$ cat src/rtl/pc_control.sv
// Fetch PC sequencer: BOOT/RUN/HALTED control, JR/J/branch redirect selection,
// sticky misaligned-JR flag and a count of PC advances.
module pc_control #(
  parameter logic [31:0] RESET_PC = 32'h0000_0000
) (
  input  logic        clk,
  input  logic        rst_n,
  input  logic [31:0] shift_out,
  input  logic        branch_taken,
  input  logic        jump,
  input  logic [25:0] jump_index,
  input  logic        jr,
  input  logic [31:0] jr_addr,
  input  logic        stall,
  input  logic        halt,
  output logic [31:0] pc,
  output logic [31:0] pc_plus4,
  output logic [31:0] branch_target,
  output logic        running,
  output logic        addr_err,
  output logic [31:0] instr_count
);

  // state  | meaning
  // BOOT   | single cycle after reset, pc held at RESET_PC
  // RUN    | fetching; pc advances unless stalled
  // HALTED | everything frozen until reset
  typedef enum logic [1:0] {
    BOOT   = 2'd0,
    RUN    = 2'd1,
    HALTED = 2'd2
  } state_t;

  state_t      state, state_nxt;
  logic [31:0] pc_nxt;
  logic [31:0] count_nxt;
  logic        err_nxt;
  logic [31:0] jr_target;
  logic [31:0] jump_target;

  assign pc_plus4      = pc + 32'd4;
  assign branch_target = pc_plus4 + shift_out;
  assign jr_target     = {jr_addr[31:2], 2'b00};
  assign jump_target   = {pc_plus4[31:28], jump_index, 2'b00};
  assign running       = (state == RUN);

  always_ff @(posedge clk or negedge rst_n) begin
    if (!rst_n) begin
      state       <= BOOT;
      pc          <= RESET_PC;
      instr_count <= '0;
      addr_err    <= 1'b0;
    end else begin
      state       <= state_nxt;
      pc          <= pc_nxt;
      instr_count <= count_nxt;
      addr_err    <= err_nxt;
    end
  end

  always_comb begin
    state_nxt = state;
    pc_nxt    = pc;
    count_nxt = instr_count;
    err_nxt   = addr_err;
    case (state)
      BOOT: state_nxt = RUN;
      RUN: begin
        // halt wins over stall; a stalled cycle ignores redirects entirely
        if (halt) begin
          state_nxt = HALTED;
        end else if (!stall) begin
          count_nxt = instr_count + 32'd1;
          if (jr) begin
            pc_nxt = jr_target;
            if (jr_addr[1:0] != 2'b00) err_nxt = 1'b1;
          end else if (jump) begin
            pc_nxt = jump_target;
          end else if (branch_taken) begin
            pc_nxt = branch_target;
          end else begin
            pc_nxt = pc_plus4;
          end
        end
      end
      HALTED: state_nxt = HALTED;
      default: state_nxt = BOOT;
    endcase
  end

endmodule

$ cat config.mk
export PLATFORM = ihp-sg13g2
export DESIGN_NAME = pc_control
export DESIGN_NICKNAME = d
export VERILOG_FILES = /design/src/rtl/pc_control.sv
export SDC_FILE = /design/constraint.sdc
export NUM_CORES = 1
export LEC_CHECK = 0
export BUFFER_PORTS_ARGS = -buffer_cell sg13g2_buf_4
export CAP_MARGIN = 20
export CORE_AREA = 22 22 218 162
export CTS_CLUSTER_DIAMETER = 80
export DETAILED_ROUTE_END_ITERATION = 7
export DIE_AREA = 0 0 240 184
export PLACE_DENSITY_LB_ADDON = 0.08
export SLEW_MARGIN = 20
export SYNTH_ARGS = -nofsm -noshare
export SYNTH_HDL_FRONTEND = slang
export SYNTH_SLANG_ARGS = --single-unit
$ cat constraint.sdc
create_clock -name clk -period 3.6 [get_ports clk]
set_input_delay 0.72 -clock clk [delete_from_list [all_inputs] [get_ports clk]]
set_output_delay 0.72 -clock clk [all_outputs]
set_load 0.02 [all_outputs]
==> results of run 1 <==
==> Yosys cell counts, drive strengths merged <==
| cell | count |
|---|---|
| nor2b | 8 |
| a21o | 25 |
| or3 | 13 |
| or2 | 15 |
| nor3 | 33 |
| inv | 65 |
| buf | 86 |
| nand4 | 21 |
| o21ai | 118 |
| and4 | 10 |
| nor4 | 17 |
| and3 | 11 |
| mux4 | 1 |
| xnor2 | 98 |
| xor2 | 34 |
| or4 | 4 |
| a221oi | 27 |
| dfrbpq | 67 |
| nand2b | 22 |
| and2 | 29 |
| nand3b | 6 |
| mux2 | 26 |
| a21oi | 74 |
| nor2 | 68 |
| a22oi | 22 |
| nand3 | 49 |
| nand2 | 91 |
==> cells by family after synthesis <==
group / Yosys count
xor+xnor: 132
mux: 27
simple gates: 397
flops: 67
buf+inv: 151
compound gates: 266
==> sequential cells by signal, summed over array words and instances, names as in the netlist <==
register,cells
state,2
pc,32
addr_err,1
instr_count,32
==> path summary, 6_finish.rpt <==
kind | start | end | slack (ns)
worst max register to register | pc[7] | pc[23] | 0.57
worst min register to register | state[1] | state[0] | 0.26
worst max-delay path | shift_out[0] | branch_target[31] | -0.06
worst min-delay path | state[1] | state[0] | 0.26
max in group asynchronous | rst_n | pc[9] | 2.12
min in group asynchronous | rst_n | instr_count[4] | 0.62
==> per-layer routing <==
| metal | vias to the layer above | wire length [microns] |
|---|---|---|
| Metal2 | 4092 | 20500 |
| Metal5 | - | 43 |
| Metal3 | 297 | 19500 |
| Metal4 | 8 | 1510 |
| Metal1 | 4402 | - |
==> timing repair <==
| action | 4_1_cts | 5_1_grt |
|---|---|---|
| hold endpoints to repair | 0 | 0 |
| gates cloned | 0 | 0 |
| setup buffers | 43 | 44 |
| pin swaps | 23 | 41 |
| setup endpoints to repair | 11 | 16 |
| resized for setup | 18 | 29 |
==> final cells by class <==
cell class	instances	area share, %
clock buffer	17	4.09
clock inverter	13	0.386
inverter	65	1.95
multi-input combinational	822	48.6
sequential	67	18.0
timing repair buffer	434	27.0
==> power by group <==
part / total [mW] / internal (mW) / switching, mW
clock: 0.979 / 0.675 / 0.303
combinational: 3.91 / 1.76 / 2.15
sequential: 1.43 / 1.28 / 0.151
==> metrics by stage <==
stage	TNS [ns]	area [sq um]	hold WS (ns)	utilization, %
after floorplan	0	13200	0.233	-
after global placement	-0.0373	16600	0.246	62.4
after detailed placement	-0.292	16600	0.257	62.4
after CTS	-0.123	17900	0.263	67.1
after global routing	-0.949	18300	0.266	68.8
final	-0.122	18300	0.264	68.8
==> summary.md, run 1 <==
| Metric | Value |
|---|---|
| Status | `finished with violations` |
| Failing checks | `fanout limit, setup timing` |
| Top cell type by total area after synthesis | `dfrbpq_1` |
| Yosys cell types | `35` |
| F_max | `around 270 MHz` |
| Pre-Repair DR Iteration Count | `5` |
| Drt via density | `6.21` |
| Commonest non-fill, non-tap cell in the layout | `buf_4` |
| Synthesized flop and latch total | `67` |
| Grt Metal4 use | `0%` |
| Register area share after synthesis | `around a quarter` |
| Buf/Inv on CP | `6` |
| Final setup viols | `3` |
| Initial antenna violation count | `0` |
| Critical-path cell list | `buf_16 -> a21oi_2 -> o21ai_1 -> a221oi_1 -> nor4_2 -> buf_2 -> a221oi_1 -> buf_4 -> o21ai_1 -> o21ai_1 -> a221oi_1 -> buf_2 -> nand2b_2 -> buf_8 -> a21oi_2 -> nor2_1 -> or4_1 -> xor2_1 -> xnor2_1 -> buf_4` |
| Main combinational cell family by area after synthesis | `simple AND/OR/NAND/NOR gates` |
| Leak pwr | `~650 nW` |
| Starting Density | `49.4%` |
| Crit path time final | `~3.7 ns` |
| Metal2 usage | `between 20 and 30%` |
| Clk slew on worst S/H paths | `0.03 ns` |
| CTS hold repair buffers | `0` |
| Most frequent cells in the layout | `228 x buf_4, 183 x buf_1, 118 x o21ai_1, 98 x xnor2_1, 87 x nand2_1` |
| Syn Nets | `between 1000 and 1500` |
| Cells after Synth | `around 1000` |
| Max-slew violations | `0` |
| Syn. warnings | `1` |
| Via Count | `~9000` |
| FF+latch area | `approximately 0.0033 sq mm` |
| Metal3 Track Usage GR | `between 20% and 30%` |
| Main area contributors after synthesis | `dfrbpq_1 25%, xnor2_1 11%, o21ai_1 8.1%` |
| Grt peak-use layer | `Metal2` |
| Placer Congestion | `around 0.58` |
| Worst rel slew slack | `83.1%` |
| Hpwl dp | `~34000 microns` |
| CTS Buf Count | `17` |
| Total GRT Usage | `between 10% and 20%` |
| Min-Delay Path Class | `flop to flop` |
| Simple-Gate Fraction of Synth Area | `between 20% and 30%` |
| PwrDens | `between 300 and 400 mW/mm^2` |
| Data required time at the worst endpoint | `~2.9 ns` |
| Worst vdd ir | `between 10 and 15 mV` |
| Yosys top cell area share | `roughly a quarter` |
| Num rows | `36` |
| Die Ht | `184 microns` |
| Worst-Skew Late Latency | `0.30 ns` |
| Mean Syn Cell Area | `12.7 sq um` |
| CP peak stage delay | `between 0.2 and 0.25 ns` |
| Crit-path slowest cell | `or4_1` |
| Max Fanout on Critical Path | `5` |
| Final WL | `~42000 microns` |
| Number of global-route vias before repair | `8700` |
| Class of the most critical setup path | `input pin to primary output` |
| Slew of the pin with the lowest slew margin | `about 0.42 ns` |
| Max-fanout violation count | `1` |
| Area of the multi-input gates | `0.00890 sq mm` |
| Worst Setup Start Kind | `input pin` |
| RSZ-0062 raised after global routing | `true` |
| First-pass GRT wire length | `slightly above 60000 microns` |
| Finished Layout Cells | `roughly 1400` |
| Skew final | `0.00565 ns` |
| DRC Markers | `0` |
| Power Total | `6.32 mW` |
| Critical path arrival | `just under 3 ns` |
| Largest net degree at the start of global routing | `17` |
| I/O Buffers | `226` |
| Per-cell routed wire length | `29.3 microns` |
| CTS H-tree depth | `4` |
| Capturing element type of the critical path | `primary output` |
| Tap Count | `0` |
| Sink Count | `67` |
| Clk buf depth | `2` |
| P&R area growth vs syn | `39.1%` |
| # IOs | `227` |
| CORE AREA | `~0.027 sq mm` |
| Pre-CTS WS | `-0.179 ns` |
| CTS tree | `done` |
| Compound-Gate Fraction of Synth Area | `roughly a fifth` |
| Number of max-cap violations | `0` |
| XOR/XNOR Fraction of Synth Area | `between 10 and 15%` |
| Final Hold Fails | `0` |
| Die W | `240 microns` |
| Hold Path Cell Cnt | `1` |
| Iter 0 DRT Violations | `between 600 and 700` |
| CTS Root Cell | `buf_8` |
| Worst path depth | `20` |
| Worst setup margin | `-0.0593 ns` |
| Fillers | `~1400` |
| Crit-path leading delay family | `compound AO/OA/AOI/OAI gates` |
| Share of cells above drive strength 1 | `around 22%` |
| Reg2Reg Depth | `25` |
| Congestion Overflow GR | `0` |
| Die area | `between 0.04 and 0.05 sq mm` |
| Post-Syn Area | `about 0.013 sq mm` |
| # diodes | `0` |
| Placed cell count | `~1300` |
| Nets | `1504` |
| Post-DRT Antenna Nets | `0` |
| Post-synthesis mux area share | `under 10%` |
| Fin crit share | `102%` |
(Power assumes the default switching activity.)
==> run 2, diff against run 1 <==
--- a/config.mk
+++ b/config.mk
@@ -7,10 +7,12 @@
 export LEC_CHECK = 0
 export BUFFER_PORTS_ARGS = -buffer_cell sg13g2_buf_4
 export CAP_MARGIN = 20
-export CORE_AREA = 22 22 218 162
+export CELL_PAD_IN_SITES_DETAIL_PLACEMENT = 0
+export CELL_PAD_IN_SITES_GLOBAL_PLACEMENT = 1
+export CORE_AREA = 22 22 249 184
 export CTS_CLUSTER_DIAMETER = 80
 export DETAILED_ROUTE_END_ITERATION = 7
-export DIE_AREA = 0 0 240 184
+export DIE_AREA = 0 0 271 206
 export PLACE_DENSITY_LB_ADDON = 0.08
 export SLEW_MARGIN = 20
 export SYNTH_ARGS = -nofsm -noshare
==> run 2 against run 1 <==
Net effect:
- the run still ends with fanout limit, setup timing unresolved
- highest routed layer unchanged
- non-clock buffer count rose by 47
- largest cell class unchanged
- cell area is 2.0% higher
- combinational power increased by 2%
- global-route usage fell by 1.9 points
- register-to-register slack improved by 0.19 ns
- clock power down 1%
- setup slack got worse by 0.0065 ns
==> summary.md, run 2 (synthesized netlist as in run 1, its figures left out) <==
| Metric | Value |
|---|---|
| Status | `finished with violations` |
| Failing checks | `fanout limit, setup timing` |
| # IOs | `227` |
| Drt via density | `between 5 and 6` |
| CTS Root Cell | `buf_8` |
| Clk buf depth | `2` |
| CTS Buf Count | `17` |
| Worst-Skew Late Latency | `between 0.2 and 0.3 ns` |
| Tap Count | `0` |
| Final setup viols | `1` |
| Nets | `roughly 1600` |
| Starting Density | `between 30% and 40%` |
| I/O Buffers | `~230` |
| Crit path time final | `about 3.7 ns` |
| Congestion Overflow GR | `0` |
| Hpwl dp | `around 36000 microns` |
| Critical path arrival | `around 3.0 ns` |
| Post-DRT Antenna Nets | `0` |
| Initial antenna violation count | `0` |
| FF+latch area | `0.00329 sq mm` |
| Max Fanout on Critical Path | `5` |
| Clk slew on worst S/H paths | `roughly 0.030 ns` |
| Per-cell routed wire length | `slightly above 30 microns` |
| Final Hold Fails | `0` |
| F_max | `around 270 MHz` |
| Leak pwr | `1190 nW` |
| Max-slew violations | `0` |
| Total GRT Usage | `about a tenth` |
| Die Ht | `~210 microns` |
| Metal2 Routed Length | `between 20000 and 25000 microns` |
| Dpl cell area | `~0.017 sq mm` |
| RSZ-0062 raised after global routing | `true` |
| Number of global-route vias before repair | `~9000` |
| Share of cells above drive strength 1 | `~22%` |
| P&R area growth vs syn | `41.9%` |
| Largest regs | `instr_count (32), pc (32), state (2)` |
| Layout Utilization | `between 50% and 60%` |
| Fillers | `between 2000 and 2500` |
| Max-fanout violation count | `1` |
| Worst setup margin | `-0.0659 ns` |
| Fin crit share | `102%` |
| Pre-Repair DR Iteration Count | `4` |
| Worst rel slew slack | `between 80% and 90%` |
| Data required time at the worst endpoint | `between 2 and 3 ns` |
| Worst Setup Start Kind | `input pin` |
| Placer Congestion | `0.573` |
| Most frequent cells in the layout | `228 x buf_4, 217 x buf_1, 118 x o21ai_1, 98 x xnor2_1, 86 x nand2_1` |
| # diodes | `0` |
| CORE AREA | `between 0.03 and 0.04 sq mm` |
| Die W | `~270 microns` |
| Slew of the pin with the lowest slew margin | `0.429 ns` |
| Setup TNS | `-0.0659 ns` |
| CTS H-tree depth | `4` |
| Class of the most critical setup path | `input pin to primary output` |
| Final WL | `44300 microns` |
| Hold_ws | `0.247 ns` |
| CTS hold repair buffers | `0` |
| Iter 0 DRT Violations | `about 500` |
| PwrDens | `~340 mW/mm^2` |
| Worst vdd ir | `about 8.8 mV` |
| First-pass GRT wire length | `between 60000 and 70000 microns` |
| Via Count | `8720` |
| Sink Count | `67` |
| Final Cell Area | `between 0.015 and 0.02 sq mm` |
| Min-Delay Path Class | `flop to flop` |
| Skew final | `0.00482 ns` |
| Number of max-cap violations | `0` |
| CTS tree | `done` |
| Largest net degree at the start of global routing | `17` |
| Commonest non-fill, non-tap cell in the layout | `buf_4` |
| Metal4 WL post-DR | `between 900 and 1000 microns` |
| Metal3 routed WL | `21900 microns` |
| Area of the multi-input gates | `about 0.0089 sq mm` |
| Power Total | `between 6 and 7 mW` |
| Num rows | `42` |
| Die area | `roughly 0.056 sq mm` |
| DRC Markers | `0` |
| Capturing element type of the critical path | `primary output` |
==> run 2: cell count changes in the layout (fill, tap and decap cells not counted), moves of 2 or more <==
cell,before,now
buf_2,17,31
a21oi_1,69,67
nor3_2,6,8
buf_1,183,217
a21oi_2,5,7
nor3_1,27,25
==> run 2: what timing repair did <==
item / in CTS / in global routing
endpoints found under the setup margin: 8 / 11
pin swaps: 32 / 49
resized for setup: 22 / 44
setup buffers: 70 / 44
==> run 2: report_power, final <==
group          internal (mW)  total (mW)  switching (mW)
Combinational           1.78        3.99            2.21
Clock                  0.675       0.967           0.292
Sequential              1.28        1.40           0.121
Total                   3.73        6.36            2.62
==> run 2: through the flow <==
step / std cells / worst slack, ns
floorplan: 1040 / 0.0773
detailed placement: 1332 / -0.165
global placement: 1332 / -0.0286
global route: 1465 / -0.263
finish: 1465 / -0.0659
CTS: 1432 / -0.0386
==> run 2: path summary, 6_finish.rpt <==
path	start	end	slack [ns]	cells after the start
setup / recovery	shift_out[5]	branch_target[31]	-0.07	20
hold / removal	state[1]	state[0]	0.25	1
setup reg to reg	pc[5]	pc[28]	0.76	18
hold reg to reg	state[1]	state[0]	0.25	1
max in group asynchronous	rst_n	pc[17]	2.06	4
min in group asynchronous	rst_n	instr_count[19]	0.64	1
==> run 2: layout make-up <==
| type | count | area share (%) |
|---|---|---|
| flip-flops and latches | 67 | 17.6 |
| clock inverters | 13 | 0.378 |
| multi-input cells | 822 | 47.7 |
| clock buffers | 17 | 4.01 |
| repair buffers | 481 | 28.4 |
| inverters | 65 | 1.91 |
==> run 2: per-layer routing <==
| layer | track usage, % | part of all wire [%] | vias to the layer above |
|---|---|---|---|
| Metal4 | 0 | 2.1 | 4 |
| Metal3 | 18.3 | 49 | 180 |
| Metal2 | 22.9 | 48 | 4040 |
| Metal1 | - | - | 4496 |
| Metal5 | 0 | 0.025 | - |
==> run 2: worst max-delay path: stages <==
cell and delay [ns]:
buf_4 0.07, xnor2_1 0.13, nand3_1 0.14, and2_1 0.11, a221oi_1 0.12, buf_2 0.13
a221oi_1 0.08, buf_4 0.11, o21ai_1 0.08, o21ai_1 0.08, buf_4 0.10, a221oi_1 0.21
nand2b_2 0.08, buf_4 0.11, nand3_1 0.05, nand2_1 0.06, or4_1 0.23, xor2_1 0.10
xnor2_1 0.11, buf_4 0.13
==> run 3, diff against run 2 <==
--- a/config.mk
+++ b/config.mk
@@ -5,14 +5,15 @@
 export SDC_FILE = /design/constraint.sdc
 export NUM_CORES = 1
 export LEC_CHECK = 0
+export ABC_AREA = 1
 export BUFFER_PORTS_ARGS = -buffer_cell sg13g2_buf_4
 export CAP_MARGIN = 20
 export CELL_PAD_IN_SITES_DETAIL_PLACEMENT = 0
 export CELL_PAD_IN_SITES_GLOBAL_PLACEMENT = 1
-export CORE_AREA = 22 22 249 184
+export CORE_AREA = 22 22 214 160
 export CTS_CLUSTER_DIAMETER = 80
 export DETAILED_ROUTE_END_ITERATION = 7
-export DIE_AREA = 0 0 271 206
+export DIE_AREA = 0 0 236 182
 export PLACE_DENSITY_LB_ADDON = 0.08
 export SLEW_MARGIN = 20
 export SYNTH_ARGS = -nofsm -noshare
==> constraint.sdc (replaced) <==
create_clock -name clk -period 3.48 [get_ports clk]
set_input_delay 0.696 -clock clk [delete_from_list [all_inputs] [get_ports clk]]
set_output_delay 0.696 -clock clk [all_outputs]
set_load 0.02 [all_outputs]
==> run 3 against run 2 <==
Net effect:
- the flow still finishes with violations (fanout limit, setup timing)
- sequential power increased by 4%
- largest cell class is now non-clock buffers
- sequential share of layout area up 2.5 points
- setup slack got worse by 0.75 ns
==> summary.md, run 3 <==
| Metric | Value |
|---|---|
| Status | `finished with violations` |
| Failing checks | `fanout limit, setup timing` |
| Capturing element type of the critical path | `primary output` |
| CP peak stage delay | `between 0.15 and 0.2 ns` |
| Metal2 Routed Length | `18300 microns` |
| Skew final | `between 0.01 and 0.015 ns` |
| Top_reg_cell synth | `dfrbpq_1` |
| Metal2 usage | `between 20% and 30%` |
| Layout Utilization | `62.6%` |
| Die W | `between 200 and 250 microns` |
| Critical path arrival | `around 3.6 ns` |
| Grt Metal4 use | `less than 1%` |
| P&R area growth vs syn | `74.4%` |
| Worst setup margin | `-0.819 ns` |
| CTS tree | `done` |
| Per-cell routed wire length | `approximately 26 microns` |
| Count leader, synth | `nand2_1` |
| Final setup viols | `30` |
| Top cell type by total area after synthesis | `dfrbpq_1` |
| # diodes | `0` |
| Iter 0 DRT Violations | `339` |
| Buf/Inv on CP | `7` |
| DRC Markers | `0` |
| RSZ-0062 raised after global routing | `true` |
| Class of the most critical setup path | `flop to primary output` |
| Tap Count | `0` |
| Drt via density | `approximately 5.2` |
| Worst Setup Start Kind | `flop` |
| Hold_ws | `around 0.27 ns` |
| Fin crit share | `124%` |
| Congestion Overflow GR | `0` |
| Worst vdd ir | `8.94 mV` |
| Die Ht | `approximately 180 microns` |
| Post-synthesis mux area share | `0%` |
| CTS H-tree depth | `4` |
| Max Fanout on Critical Path | `4` |
| Via Count | `6874` |
| Final Hold Fails | `0` |
| Top post-synthesis cells by count | `138 x nand2_1, 115 x inv_1, 80 x o21ai_1` |
| Die area | `between 0.04 and 0.05 sq mm` |
| Main combinational cell family by area after synthesis | `simple AND/OR/NAND/NOR gates` |
| Max-slew violations | `0` |
| Leak pwr | `between 700 and 800 nW` |
| PwrDens | `385 mW/mm^2` |
| CTS Buf Count | `17` |
| Worst-Skew Late Latency | `0.30 ns` |
| Fillers | `1450` |
| Initial antenna violation count | `0` |
| # IOs | `227` |
| Metal3 routed WL | `~15000 microns` |
| Most frequent cells in the layout | `276 x buf_1, 213 x buf_4, 117 x inv_1, 84 x nand2_1, 80 x o21ai_1` |
| Starting Density | `between 30% and 40%` |
| CTS Root Cell | `buf_8` |
| Simple-Gate Fraction of Synth Area | `roughly 28%` |
| Syn Nets | `approximately 860` |
| Syn. warnings | `1` |
| Number of global-route vias before repair | `roughly 7400` |
| Share of cells above drive strength 1 | `roughly a third` |
| I/O Buffers | `between 200 and 250` |
| CORE AREA | `between 0.02 and 0.03 sq mm` |
| Largest regs | `instr_count (32), pc (32), state (2)` |
| Crit path time final | `roughly 4.3 ns` |
| Data required time at the worst endpoint | `roughly 2.8 ns` |
| Metal4 WL post-DR | `886 microns` |
| Setup TNS | `-11.78 ns` |
| Largest net degree at the start of global routing | `17` |
| Yosys cell types | `28` |
| Worst rel slew slack | `between 80% and 90%` |
| First-pass GRT wire length | `between 50000 and 60000 microns` |
| Post-Syn Area | `a little over 0.009 sq mm` |
| F_max | `around 230 MHz` |
| Placer Congestion | `slightly below 0.6` |
| Hpwl dp | `26100 microns` |
| Grt peak-use layer | `Metal2` |
| Number of max-cap violations | `0` |
| Register area share after synthesis | `a little over a third` |
| FF+latch area | `0.00329 sq mm` |
| Slew of the pin with the lowest slew margin | `approximately 0.40 ns` |
| Mean Syn Cell Area | `roughly 12 sq um` |
| Min-Delay Path Class | `flop to flop` |
| Post-DRT Antenna Nets | `0` |
| Total GRT Usage | `around a tenth` |
| Clk buf depth | `2` |
| Cells after Synth | `766` |
| Synthesized flop and latch total | `67` |
| Num rows | `36` |
| Commonest non-fill, non-tap cell in the layout | `buf_1` |
| Final WL | `between 30000 and 40000 microns` |
| Nets | `1399` |
| Clk slew on worst S/H paths | `around 0.030 ns` |
| Compound-Gate Fraction of Synth Area | `between 15 and 20%` |
| XOR/XNOR Fraction of Synth Area | `11.3%` |
| Main area contributors after synthesis | `dfrbpq_1 35%, nand2_1 11%, o21ai_1 7.8%` |
| Sink Count | `67` |
| Area of the multi-input gates | `between 0.005 and 0.006 sq mm` |
| Crit-path slowest cell | `dfrbpq_1` |
| Crit-path leading delay family | `simple AND/OR/NAND/NOR gates` |
| Metal3 Track Usage GR | `16.7%` |
| Pre-Repair DR Iteration Count | `4` |
| Yosys top cell area share | `35.1%` |
| Power Total | `6.28 mW` |
| CTS hold repair buffers | `0` |
| Max-fanout violation count | `1` |
## run 3: layout make-up
cell class | count | share of cell area, %
inverter | 117 | 4.07
multi-input combinational | 558 | 34.3
clock inverter | 13 | 0.434
sequential | 67 | 20.1
clock buffer | 17 | 4.59
timing repair buffer | 541 | 36.5
## run 3: repair_timing
| action | in CTS | in global routing |
|---|---|---|
| resized for setup | 49 | 118 |
| gates cloned | 0 | 0 |
| setup buffers | 220 | 84 |
| pin swaps | 33 | 58 |
| setup endpoints to repair | 17 | 49 |
## run 3: logic make-up after synthesis
kind of cell              count (synthesis)
DFF                                      67
buffers and inverters                   141
and+or+nand+nor                         319
xor gates and xnor gates                 73
AOI/OAI and AO/OA                       166
## run 3: path summary, 6_finish.rpt
| kind | startpoint | to | slack (ns) | cells after the start |
|---|---|---|---|---|
| max in group asynchronous | rst_n | pc[3] | 2.01 | 4 |
| max | pc[4] | branch_target[30] | -0.82 | 32 |
| min in group asynchronous | rst_n | instr_count[10] | 0.60 | 1 |
| min reg2reg | state[1] | state[0] | 0.27 | 1 |
| max reg2reg | pc[4] | pc[22] | -0.48 | 46 |
| min | state[1] | state[0] | 0.27 | 1 |
## run 3: power breakdown
part | switching [mW] | internal (mW)
clock network | 0.312 | 0.699
registers | 0.130 | 1.32
logic | 1.90 | 1.91
## run 3: through the flow
step	instances	worst slack [ns]	cell area (sq um)
after floorplan	766	-0.304	9370
after global placement	1132	-0.305	13700
after detailed placement	1132	-0.401	13700
after CTS	1361	-0.615	16100
after global routing	1313	-1.14	16300
final	1313	-0.819	16300
## run 3: worst register-to-register path, delay by kind of cell, from the launching register on
kind | cells | stage delay [ns]
AO/OA/AOI/OAI | 3 | 0.22
flip-flops | 1 | 0.18
buffers and inverters | 21 | 1.44
AND/OR/NAND/NOR | 20 | 1.77
XOR/XNOR | 2 | 0.23
## run 3: metal layers
layer	vias up	share of wire (%)
Metal2	3152	54
Metal3	153	44
Metal5	-	0
Metal1	3569	-
Metal4	0	2.6
